--- config.mk ---
export PLATFORM = asap7
export DESIGN_NAME = cache_line_fill_flat
export DESIGN_NICKNAME = d
export VERILOG_FILES = /design/src/rtl/cache_line_fill_if.sv /design/src/rtl/cache_line_fill.sv /design/src/flat_wrapper.sv
export SDC_FILE = /design/constraint.sdc
export NUM_CORES = 1
export LEC_CHECK = 0
export BUFFER_PORTS_ARGS = -buffer_cell BUFx2_ASAP7_75t_R
export CAP_MARGIN = 0
export CORE_AREA = 2 2 38.9 39.1
export CORNER = BC
export DETAILED_ROUTE_END_ITERATION = 10
export DIE_AREA = 0 0 40.9 41.1
export SLEW_MARGIN = 40
export SYNTH_ARGS = -nofsm -noshare
export SYNTH_HDL_FRONTEND = slang
export SYNTH_SLANG_ARGS = --single-unit
--- constraint.sdc ---
# times in ps, capacitances in fF
create_clock -name axis_aclk -period 190 [get_ports axis_aclk]
set_clock_uncertainty 5 [all_clocks]
set_input_delay 19 -clock axis_aclk [delete_from_list [all_inputs] [get_ports axis_aclk]]
set_output_delay 19 -clock axis_aclk [all_outputs]
set_load 0.5 [all_outputs]
--- src/rtl/cache_line_fill_if.sv ---
// AXI4 read-channel bundle (AR + R) between the line-fill engine and the backend.
// Ports (modport master = fill engine, slave = backend/interconnect):
//   AR: m_arvalid, m_arready, m_araddr, m_arid, m_arlen, m_arsize, m_arburst
//   R : m_rvalid, m_rready, m_rdata, m_rid, m_rresp, m_rlast
interface cache_line_fill_if #(
    parameter int unsigned ADDR_WIDTH = 48,
    parameter int unsigned DATA_WIDTH = 512,
    parameter int unsigned ID_WIDTH   = 1
);
    logic                  m_arvalid;
    logic                  m_arready;
    logic [ADDR_WIDTH-1:0] m_araddr;
    logic [ID_WIDTH-1:0]   m_arid;
    logic [7:0]            m_arlen;
    logic [2:0]            m_arsize;
    logic [1:0]            m_arburst;

    logic                  m_rvalid;
    logic                  m_rready;
    logic [DATA_WIDTH-1:0] m_rdata;
    logic [ID_WIDTH-1:0]   m_rid;
    logic [1:0]            m_rresp;
    logic                  m_rlast;

    modport master (
        output m_arvalid, m_araddr, m_arid, m_arlen, m_arsize, m_arburst, m_rready,
        input  m_arready, m_rvalid, m_rdata, m_rid, m_rresp, m_rlast
    );

    modport slave (
        input  m_arvalid, m_araddr, m_arid, m_arlen, m_arsize, m_arburst, m_rready,
        output m_arready, m_rvalid, m_rdata, m_rid, m_rresp, m_rlast
    );
endinterface

--- src/rtl/cache_line_fill.sv ---
// Cache line-fill engine: accepts one line-fill request, issues a single INCR
// burst read on the backend AXI4 port, streams each returned beat to the cache
// data RAM write port and reports completion with an error flag.
// Ports:
//   axis_aclk, rst              clock, asynchronous active-high reset
//   req_valid/req_ready/req_addr  fill request (low line-offset bits ignored)
//   fill_valid/fill_ready/fill_data/fill_beat/fill_last  data RAM write stream
//   done_valid/done_error/done_addr  one-cycle completion report
//   m_axi                       AXI4 AR/R channels (master modport)
module cache_line_fill #(
    parameter int unsigned ADDR_WIDTH         = 48,
    parameter int unsigned LINE_BYTES         = 512,
    parameter int unsigned BACKEND_DATA_WIDTH = 512,
    parameter int unsigned BACKEND_ID_WIDTH   = 1,
    parameter int unsigned FILL_ID            = 0,
    localparam int unsigned BEATS  = LINE_BYTES * 8 / BACKEND_DATA_WIDTH,
    localparam int unsigned BEAT_W = (BEATS > 1) ? $clog2(BEATS) : 1
) (
    input  logic                          axis_aclk,
    input  logic                          rst,

    input  logic                          req_valid,
    output logic                          req_ready,
    input  logic [ADDR_WIDTH-1:0]         req_addr,

    output logic                          fill_valid,
    input  logic                          fill_ready,
    output logic [BACKEND_DATA_WIDTH-1:0] fill_data,
    output logic [BEAT_W-1:0]             fill_beat,
    output logic                          fill_last,

    output logic                          done_valid,
    output logic                          done_error,
    output logic [ADDR_WIDTH-1:0]         done_addr,

    cache_line_fill_if.master             m_axi
);

    localparam int unsigned OFF_W  = $clog2(LINE_BYTES);
    localparam int unsigned SIZE_V = $clog2(BACKEND_DATA_WIDTH / 8);
    localparam logic [BEAT_W-1:0]     LAST_BEAT = BEAT_W'(BEATS - 1);
    localparam logic [ADDR_WIDTH-1:0] LINE_MASK = {{(ADDR_WIDTH - OFF_W){1'b1}}, {OFF_W{1'b0}}};

    typedef enum logic [2:0] {
        IDLE,
        ADDR,
        DATA,
        DRAIN,
        DONE
    } state_t;

    state_t                  state, next_state;
    logic [BEAT_W-1:0]       cnt_q, cnt_next;
    logic                    err_q, err_next;
    logic                    arvalid_q;
    logic [ADDR_WIDTH-1:0]   araddr_q;
    logic                    rready_c;
    logic                    r_bad_c;

    // Fixed burst shape: one full line, INCR, full-width beats.
    assign m_axi.m_arvalid = arvalid_q;
    assign m_axi.m_araddr  = araddr_q;
    assign m_axi.m_arid    = BACKEND_ID_WIDTH'(FILL_ID);
    assign m_axi.m_arlen   = 8'(BEATS - 1);
    assign m_axi.m_arsize  = 3'(SIZE_V);
    assign m_axi.m_arburst = 2'b01;
    assign m_axi.m_rready  = rready_c;

    // Per-beat error: non-OKAY response or a beat that is not ours.
    assign r_bad_c = (m_axi.m_rresp != 2'b00) ||
                     (m_axi.m_rid != BACKEND_ID_WIDTH'(FILL_ID));

    // State register.
    always_ff @(posedge axis_aclk or posedge rst) begin
        if (rst) begin
            state <= IDLE;
        end else begin
            state <= next_state;
        end
    end

    // Next-state, beat bookkeeping and combinational stream outputs.
    always_comb begin
        next_state = state;
        cnt_next   = cnt_q;
        err_next   = err_q;
        req_ready  = 1'b0;
        fill_valid = 1'b0;
        rready_c   = 1'b0;
        fill_data  = '0;
        fill_beat  = '0;
        fill_last  = 1'b0;

        case (state)
            IDLE: begin
                req_ready = 1'b1;
                if (req_valid) begin
                    cnt_next   = '0;
                    err_next   = 1'b0;
                    next_state = ADDR;
                end
            end

            ADDR: begin
                if (m_axi.m_arready) begin
                    next_state = DATA;
                end
            end

            DATA: begin
                fill_valid = m_axi.m_rvalid;
                rready_c   = fill_ready;
                fill_data  = m_axi.m_rdata;
                fill_beat  = cnt_q;
                fill_last  = (cnt_q == LAST_BEAT);
                if (m_axi.m_rvalid && fill_ready) begin
                    if (r_bad_c) begin
                        err_next = 1'b1;
                    end
                    if (cnt_q == LAST_BEAT) begin
                        // Line complete; a missing RLAST means the slave has more to send.
                        if (m_axi.m_rlast) begin
                            next_state = DONE;
                        end else begin
                            err_next   = 1'b1;
                            next_state = DRAIN;
                        end
                    end else if (m_axi.m_rlast) begin
                        // Short burst: the rest of the line is never written.
                        err_next   = 1'b1;
                        next_state = DONE;
                    end else begin
                        cnt_next = cnt_q + BEAT_W'(1);
                    end
                end
            end

            DRAIN: begin
                // Swallow surplus beats until the slave closes the burst.
                rready_c = 1'b1;
                if (m_axi.m_rvalid && m_axi.m_rlast) begin
                    next_state = DONE;
                end
            end

            DONE: begin
                next_state = IDLE;
            end

            default: begin
                next_state = IDLE;
            end
        endcase
    end

    // Registered AR channel, beat counter, error flag and completion report.
    always_ff @(posedge axis_aclk or posedge rst) begin
        if (rst) begin
            arvalid_q  <= 1'b0;
            araddr_q   <= '0;
            cnt_q      <= '0;
            err_q      <= 1'b0;
            done_valid <= 1'b0;
            done_error <= 1'b0;
            done_addr  <= '0;
        end else begin
            cnt_q      <= cnt_next;
            err_q      <= err_next;
            done_valid <= (next_state == DONE);

            if (state == IDLE && req_valid) begin
                arvalid_q <= 1'b1;
                araddr_q  <= req_addr & LINE_MASK;
            end else if (state == ADDR && m_axi.m_arready) begin
                arvalid_q <= 1'b0;
            end

            if (next_state == DONE) begin
                done_error <= err_next;
                done_addr  <= araddr_q;
            end
        end
    end

endmodule

--- src/flat_wrapper.sv ---
// flat-port wrapper written by rule: the top's interface ports become plain ports
module cache_line_fill_flat 
#(
    parameter int unsigned ADDR_WIDTH         = 48,
    parameter int unsigned LINE_BYTES         = 512,
    parameter int unsigned BACKEND_DATA_WIDTH = 512,
    parameter int unsigned BACKEND_ID_WIDTH   = 1,
    parameter int unsigned FILL_ID            = 0,
    localparam int unsigned BEATS  = LINE_BYTES * 8 / BACKEND_DATA_WIDTH,
    localparam int unsigned BEAT_W = (BEATS > 1) ? $clog2(BEATS) : 1
)
  (axis_aclk, rst, req_valid, req_ready, req_addr, fill_valid, fill_ready, fill_data, fill_beat, fill_last, done_valid, done_error, done_addr, m_axi_m_arvalid, m_axi_m_araddr, m_axi_m_arid, m_axi_m_arlen, m_axi_m_arsize, m_axi_m_arburst, m_axi_m_rready, m_axi_m_arready, m_axi_m_rvalid, m_axi_m_rdata, m_axi_m_rid, m_axi_m_rresp, m_axi_m_rlast);
  cache_line_fill_if #(.ADDR_WIDTH(ADDR_WIDTH), .DATA_WIDTH((512)), .ID_WIDTH((1))) m_axi_i ();
  input  logic axis_aclk;
  input  logic rst;
  input  logic req_valid;
  output logic req_ready;
  input  logic [ADDR_WIDTH-1:0] req_addr;
  output logic fill_valid;
  input  logic fill_ready;
  output logic [BACKEND_DATA_WIDTH-1:0] fill_data;
  output logic [BEAT_W-1:0] fill_beat;
  output logic fill_last;
  output logic done_valid;
  output logic done_error;
  output logic [ADDR_WIDTH-1:0] done_addr;
  output wire logic [$bits(m_axi_i.m_arvalid)-1:0] m_axi_m_arvalid;
  output wire logic [$bits(m_axi_i.m_araddr)-1:0] m_axi_m_araddr;
  output wire logic [$bits(m_axi_i.m_arid)-1:0] m_axi_m_arid;
  output wire logic [$bits(m_axi_i.m_arlen)-1:0] m_axi_m_arlen;
  output wire logic [$bits(m_axi_i.m_arsize)-1:0] m_axi_m_arsize;
  output wire logic [$bits(m_axi_i.m_arburst)-1:0] m_axi_m_arburst;
  output wire logic [$bits(m_axi_i.m_rready)-1:0] m_axi_m_rready;
  input wire logic [$bits(m_axi_i.m_arready)-1:0] m_axi_m_arready;
  input wire logic [$bits(m_axi_i.m_rvalid)-1:0] m_axi_m_rvalid;
  input wire logic [$bits(m_axi_i.m_rdata)-1:0] m_axi_m_rdata;
  input wire logic [$bits(m_axi_i.m_rid)-1:0] m_axi_m_rid;
  input wire logic [$bits(m_axi_i.m_rresp)-1:0] m_axi_m_rresp;
  input wire logic [$bits(m_axi_i.m_rlast)-1:0] m_axi_m_rlast;
  assign m_axi_m_arvalid = m_axi_i.m_arvalid;
  assign m_axi_m_araddr = m_axi_i.m_araddr;
  assign m_axi_m_arid = m_axi_i.m_arid;
  assign m_axi_m_arlen = m_axi_i.m_arlen;
  assign m_axi_m_arsize = m_axi_i.m_arsize;
  assign m_axi_m_arburst = m_axi_i.m_arburst;
  assign m_axi_m_rready = m_axi_i.m_rready;
  assign m_axi_i.m_arready = m_axi_m_arready;
  assign m_axi_i.m_rvalid = m_axi_m_rvalid;
  assign m_axi_i.m_rdata = m_axi_m_rdata;
  assign m_axi_i.m_rid = m_axi_m_rid;
  assign m_axi_i.m_rresp = m_axi_m_rresp;
  assign m_axi_i.m_rlast = m_axi_m_rlast;
  cache_line_fill #(.ADDR_WIDTH(ADDR_WIDTH), .LINE_BYTES(LINE_BYTES), .BACKEND_DATA_WIDTH(BACKEND_DATA_WIDTH), .BACKEND_ID_WIDTH(BACKEND_ID_WIDTH), .FILL_ID(FILL_ID)) u_core (.axis_aclk(axis_aclk), .rst(rst), .req_valid(req_valid), .req_ready(req_ready), .req_addr(req_addr), .fill_valid(fill_valid), .fill_ready(fill_ready), .fill_data(fill_data), .fill_beat(fill_beat), .fill_last(fill_last), .done_valid(done_valid), .done_error(done_error), .done_addr(done_addr), .m_axi(m_axi_i));
endmodule
After elaboration in Yosys (flattened, before gate mapping)
Cells that the tools add are included.

storage, ports and cells
  input bits = 570
  logic and storage cells = 56
  bits in registers = 88

cells by class
  mux-type cells = 28
  add/sub/neg operators = 1
  equality and inequality tests = 9
  reductions and logical operators = 10

operators by type and width
  operator               number
  $mux W512              1
  $mux W3                12
  $pmux W3 S4            1
  $mux W1                11
  $eq A3 B2 Y1 const B   2
  $eq A3 B3 Y1 const B   2
  $ne A2 B2 Y1 const B   3
  $pmux W3 S2            1
  $reduce_bool A2 Y1     3
  $reduce_and A5 Y1      1
  $logic_and A1 B1 Y1    4
  $pmux W1 S2            2
  $add A3 B1 Y3 const B  1
  $eq A3 B1 Y1 const B   1
  $logic_not A3 Y1       1
  $ne A2 B1 Y1 const B   1
  $logic_or A1 B1 Y1     1

Longest topological paths before layout
Gate-level depths: netlist (run 1).

  depth after elaboration = 7
  gate-level depth with buffers = 7
  gate-level depth less buffers = 4

Least setup slack after synthesis (run 1)
No wires, ideal clock.

  path kind = flip-flop to output port
  start point = register u_core.state[1]
  end point = output fill_data[357]
  path slack = 11.5 ps
  stages on the path, launching flop included = 7
  data arrival time = 154.5 ps
  cells stage by stage = DFFASRHQNx1 -> INVx2 -> AND3x4 -> BUFx6f -> BUFx6f -> BUFx4f -> AND2x4

on the way
  cells in the longest elaborated chain, start to end = 2

ends and longest elaborated chain
  what                    line                   source
  start, declared         cache_line_fill.sv:52  state_t state, next_state;
  start signal, assigned  cache_line_fill.sv:78  state <= next_state;
  $eq A3 B2 Y1            cache_line_fill.sv:94  case (state)
  $mux W512               cache_line_fill.sv:94
  end, declared           flat_wrapper.sv:21     output logic [BACKEND_DATA_WIDTH-1:0] fill_data;

Every way passes these cells.

Final worst setup path (run 1)
  start point = register u_core.state[1]
  end point = output fill_data[81]

Same word-level chain as after synthesis.

==> results.json, run 1 <==
{
  "rsz0062_at_grt": "true",
  "cts.htree.levels": 3,
  "synth_comb_area_leader": "simple AND/OR/NAND/NOR gates",
  "place_area_um2": 208.2,
  "holdWs_ps": 4.727,
  "wl_per_cell_um": 5.695,
  "cts_made_buffers": 9,
  "cts.sinks": 87,
  "cts_tree": "done",
  "worstMarginPinSlew_ps": 65.00,
  "synth_xor_area_share_pct": 0,
  "hp-class": "input pin to async pin",
  "post-place-ws_ps": -16.99,
  "root_buffer": "BUFx8",
  "initial_utilization_pct": 8.210,
  "synthSimpleGateAreaFrac_pct": 46.28,
  "crit_buf_inv": 4,
  "outcome": "finished, violations left",
  "power_density_nw_per_um2": 36270,
  "synth.most_common_cell": "AND2x2",
  "syn_area_per_cell_um2": 0.1109,
  "synth_common_cells": "AND2x2, INVx1, DFFASRHQNx1, BUFx2, OA21x2",
  "layout_setup_ws_ps": -59.46,
  "multi_input_area_um2": 67.99,
  "grt_pass1_wl_mm": 17.73,
  "synth_top_area_share_pct": 40.18,
  "setup_viol": 600,
  "final_area_um2": 224.4,
  "hold_viol_final": 0,
  "max_freq_mhz": 4009,
  "cp_slowest_cell": "DFFASRHQNx1",
  "coreArea_um2": 1352,
  "ys_ff_latch": 87,
  "reg2reg_slack_ps": -24,
  "insertion_delay_ps": 47,
  "place.detailed.hpwl_mm": 14.03,
  "die_y_um": 41.10,
  "worstReg2RegEnd": "u_core.done_error$_DFFE_PP0P_",
  "r2r-start": "u_core.state[1]$_DFF_PP0_",
  "syn_inst": 1001,
  "drc": 0,
  "clk_pin_slew_ps": 19,
  "die_w_um": 40.90,
  "drive_above_1_share_pct": 84.56,
  "critPathRequiredTime_ps": 166,
  "ant_nets": 0,
  "ys_types": 31,
  "synth_compound_area_share_pct": 11.99,
  "grt-ovfl-total": 0,
  "p_leak_nw": 152.6,
  "crit_end": "fill_data[81]",
  "synth_top_cells_by_area": "AND2x2, DFFASRHQNx1, OA21x2",
  "cp_max_fo": 33,
  "track_usage_pct": 10.15,
  "path_class": "flip-flop to output pin",
  "start_kind": "flip-flop",
  "post-route-min-period_ps": 249.5,
  "crit_start": "u_core.state[1]$_DFF_PP0_",
  "num_vias": 15660,
  "worst_ep_arrival_time_ps": 225,
  "gp_congestion": 0.6538,
  "finalCritPeriodShare_pct": 131.3,
  "fp.dieArea_um2": 1681,
  "design.final.nets": 2864,
  "cp_top_family": "buffers and inverters",
  "ff_latch_area_um2": 32.98,
  "portBuffers": 1160,
  "synth_top_cell_by_area": "AND2x2",
  "grt_start_max_net_pins": 37,
  "drv_cap": 0,
  "syn_to_final_growth_pct": 102.1,
  "yosysSeqAreaShare_pct": 29.70,
  "grt_pass1_vias": 14710,
  "first_iter_violations": 154,
  "rows": 136,
  "slew_violations": 0,
  "drt-total-wl_mm": 15.04,
  "crit_chain": "INVx2, AND3x4, BUFx6f, BUFx12f, AND2x2, BUFx2",
  "num_antenna_cells": 0,
  "yosysWarnings": 1,
  "io_pins": 1202,
  "synthArstFlopShare_pct": 100.0,
  "slowest_delay_ps": 47,
  "finalPower_mw": 8.140,
  "cp.depth": 6,
  "synth-main-ff-cell": "DFFASRHQNx1",
  "r2r_cells": 6,
  "ctsLongestPathBuffers": 2,
  "synth_area_um2": 111.0,
  "slew_headroom_pct": 79.69,
  "dr.pass1.iters": 4,
  "routed_via_density": 5.933,
  "end_kind": "output pin",
  "violations": "negative setup slack",
  "ir_drop_mv": 8.183,
  "n_fill_cell": 5995,
  "yosys.area_share.adder_pct": 0
}
[area by class of cell]
class | count | share of cell area [%]
Tap cell | 341 | 4.431
Clock buffer | 10 | 0.8056
Multi-Input combinational cell | 708 | 30.29
Inverter | 92 | 1.826
Timing Repair Buffer | 1277 | 44.96
Clock inverter | 6 | 0.6691
Tie cell | 119 | 2.319
Sequential cell | 87 | 14.70
[flip-flops by register name, indices dropped and copies added (netlist names)]
register and cells:
u_core.err_q 1, u_core.done_valid 1, u_core.cnt_q 3, u_core.done_error 1
u_core.state 2, u_core.done_addr 39, u_core.m_axi.m_araddr 39, u_core.m_axi.m_arvalid 1
[cell families after synthesis]
group | after synthesis
compound gates | 132
flops | 87
simple gates | 575
other cells | 2
buf+inv | 205
[cell usage in the layout, fill, tap and decap left out, types with 2 or more instances in the layout]
master	netlist	layout
BUFx2	86	1168
AND2x2	510	457
TIEHIx1	1	93
INVx1	90	89
DFFASRHQNx1	87	87
OA21x2	80	80
AND2x4	10	63
BUFx6f	9	54
AO21x1	43	43
OR2x2	39	39
BUFx3	17	34
TIELOx1	1	26
BUFx12f	0	17
BUFx8	0	9
AND3x4	2	3
OR3x1	3	3
BUFx4f	1	3
INVx2	1	2
INVx4	1	2
OA211x2	2	2
NAND2x2	2	2
NOR2x1	2	2
AND5x1	2	2
AOI211x1	2	2
AND3x1	2	2
CKINVDCx6p67	0	2
[per-stage QoR]
stage | setup TNS, ps | instances | util, %
after global placement | -1213 | 2565 | 15.40
after global routing | -34713 | 2640 | 16.60
after CTS | -31070 | 2628 | 16.12
final | -27409 | 2640 | 16.60
after detailed placement | -1337 | 2565 | 15.40
after floorplan | 0 | 1118 | -
[what timing repair did]
action,4_1_cts,5_1_grt
pin swaps,4,28
cloned,2,7
resized for setup,63,108
setup buffers,3,6
setup endpoints to repair,546,602
hold buffers,42,0
endpoints found under the hold margin,54,0
[tightest hold or removal path, cell delays in order]
cell and delay (ps):
BUFx2 11, BUFx2 12, BUFx2 13, INVx2 20
[worst min path at each step]
stage / from / end / slack [ps]
after floorplan: req_addr[10] / u_core.m_axi.m_araddr[10]$_DFFE_PP0P_ / 29
after global placement: rst / u_core.m_axi.m_araddr[41]$_DFFE_PP0P_ / 25
after detailed placement: rst / u_core.m_axi.m_araddr[41]$_DFFE_PP0P_ / 26
after CTS: rst / u_core.m_axi.m_araddr[41]$_DFFE_PP0P_ / 0.7
after global routing: req_addr[30] / u_core.m_axi.m_araddr[30]$_DFFE_PP0P_ / 0.7
final: rst / u_core.m_axi.m_araddr[31]$_DFFE_PP0P_ / 5
[per-layer routing]
layer | wire length [µm] | vias to the layer above | global-route usage [%]
M7 | 1 | - | 0
M6 | 8 | 6 | 0.04726
M5 | 2595 | 8 | 10.27
M4 | 2918 | 731 | 10.18
M3 | 5514 | 1731 | 16.32
M2 | 3997 | 7763 | 14.77
M1 | - | 5424 | -
[power by group]
group | leakage (nW) | internal (mW) | total, mW | switching, mW
clock network | 2.18 | 0.281 | 0.603 | 0.323
logic | 140 | 3.55 | 6.22 | 2.67
registers | 10.6 | 1.20 | 1.31 | 0.109
Power figures use the tool's default switching activity.
==> run 2: changes to the inputs <==
BUFFER_PORTS_ARGS = unset   (was -buffer_cell BUFx2_ASAP7_75t_R)
CORE_AREA = 2 2 39.4 39.6   (was 2 2 38.9 39.1)
DIE_AREA = 0 0 41.4 41.6   (was 0 0 40.9 41.1)
DONT_BUFFER_PORTS = 1   (was unset)
HOLD_SLACK_MARGIN = 12.0   (was unset)
==> results.json, run 2 (synthesized netlist as in run 1, its figures left out) <==
{
  "routed-wl-m3_mm": 4.731,
  "r2r-start": "u_core.state[0]$_DFF_PP0_",
  "place_inst": 1412,
  "reg2reg_slack_ps": -27,
  "power_density_nw_per_um2": 43120,
  "min_to": "u_core.m_axi.m_araddr[33]$_DFFE_PP0P_",
  "path_class": "flip-flop to output pin",
  "violations": "negative setup slack",
  "ant_nets": 0,
  "p_leak_nw": 93.75,
  "portBuffers": 0,
  "holdPathStages": 5,
  "root_buffer": "BUFx8",
  "grt_pass1_wl_mm": 16.05,
  "cts.sinks": 87,
  "finalCritPeriodShare_pct": 130.1,
  "grt_pass1_vias": 9992,
  "initial_utilization_pct": 7.986,
  "drive_above_1_share_pct": 71.74,
  "clk_pin_slew_ps": 20,
  "m2Wirelength_mm": 3.415,
  "layout_setup_ws_ps": -57.24,
  "fp.dieArea_um2": 1722,
  "rows": 138,
  "power.share.clock_pct": 9.5,
  "die_w_um": 41.40,
  "power_switching_share_pct": 42.20,
  "num_vias": 11630,
  "wl_per_cell_um": 8.797,
  "final_cells": 1602,
  "multi_input_area_um2": 66.15,
  "post-route-min-period_ps": 247.2,
  "post-place-ws_ps": -16.03,
  "worstReg2RegEnd": "u_core.done_addr[31]$_DFFE_PP0P_",
  "drv_cap": 0,
  "grt_start_max_net_pins": 36,
  "layout_common_cells": "AND2x2, BUFx2, TIEHIx1",
  "io_pins": 1202,
  "gp_congestion": 0.7092,
  "outcome": "finished, violations left",
  "design.final.nets": 1821,
  "place.detailed.hpwl_mm": 13.25,
  "drt-total-wl_mm": 14.09,
  "final_common_cell": "AND2x2",
  "critPathRequiredTime_ps": 166,
  "combinationalPowerShare_pct": 69.5,
  "coreArea_um2": 1390,
  "rsz0062_at_grt": "true",
  "dr.pass1.iters": 4,
  "routed_via_density": 7.262,
  "first_iter_violations": 193,
  "p_seq_share_pct": 21.0,
  "crit_start": "u_core.state[1]$_DFF_PP0_",
  "slew_headroom_pct": 81.60,
  "max_freq_mhz": 4045,
  "end_kind": "output pin",
  "wl_m4_mm": 3.315,
  "track_usage_pct": 9.264,
  "worstMarginPinSlew_ps": 58.86,
  "cts_made_buffers": 9,
  "insertion_delay_ps": 49,
  "cp_max_fo": 31,
  "num_antenna_cells": 0,
  "syn_to_final_growth_pct": 30.02,
  "cell_internal_pwr_mw": 3.598,
  "fin_tns_setup_ps": -24400,
  "hold_viol_final": 0,
  "ir_drop_mv": 7.385,
  "p_switching_mw": 2.627,
  "hp-class": "input pin to flip-flop",
  "drc": 0,
  "ctsLongestPathBuffers": 2,
  "ff_latch_area_um2": 32.98,
  "finalPower_mw": 6.225,
  "worst_ep_arrival_time_ps": 223,
  "die_y_um": 41.60,
  "grt-ovfl-total": 0,
  "setup_viol": 575,
  "start_kind": "flip-flop",
  "cts_tree": "done",
  "n_fill_cell": 5247,
  "postLayoutCoreUtil_pct": 10.38,
  "cts.htree.levels": 3,
  "hp-start": "req_addr[33]",
  "r2r_cells": 8,
  "slew_violations": 0
}
## run 2: area by class of cell
type	count	share of cell area [%]
tap	346	6.989
tie	119	3.606
timing repair buffer	235	15.68
sequential	87	22.85
clock inverter	7	1.131
multi-input combinational	707	45.82
inverter	92	2.838
clock buffer	9	1.091
## run 2: how the worst max path moves through the flow
| stage | end | slack, ps | cells past startpoint |
|---|---|---|---|
| global route | fill_data[255] | -67 | 5 |
| CTS | fill_data[249] | -62 | 5 |
| global placement | fill_data[261] | -16 | 5 |
| floorplan | u_core.cnt_q[0]$_DFFE_PP0P_ | 8 | 1 |
| finish | fill_data[276] | -57 | 6 |
| detailed placement | fill_data[489] | -16 | 5 |
## run 2: per-stage QoR
stage / cell area (µm²) / hold slack [ps]
floorplan: 116.1 / 29.27
finish: 144.4 / 17.41
detailed placement: 124.4 / 13.65
global route: 144.4 / 14.89
CTS: 144.3 / 13.46
global placement: 124.4 / 13.98
## run 2: timing repair
item,4_1_cts,5_1_grt
hold endpoints to repair,137,0
gates cloned,7,0
hold buffers,158,0
setup buffers,8,1
resized for setup,47,0
pin swaps,7,0
endpoints found under the setup margin,578,599
## run 2: power by group through the flow
stage               clock network [mW]  logic [mW]  registers (mW)
finish                           0.588        4.33            1.31
global placement                     0        3.96            1.33
global route                     0.626        4.60            1.32
CTS                              0.606        4.44            1.31
floorplan                            0        2.92            1.33
detailed placement                   0        3.98            1.33
## run 2: routing by layer
layer / share of wire (%) / track usage (%) / vias to the layer above
M7: 0 / 0 / -
M6: 0.33 / 0.2895 / 6
M5: 18 / 9.680 / 14
M4: 24 / 11.67 / 822
M3: 34 / 13.62 / 1823
M2: 24 / 12.44 / 5632
M1: - / - / 3336
## run 2: worst max-delay path: stages, from the launching register on
cell and delay (ps):
DFFASRHQNx1 48, INVx2 11, AND3x4 30, BUFx12f 17, BUFx3 18, BUFx12f 16
AND2x2 19
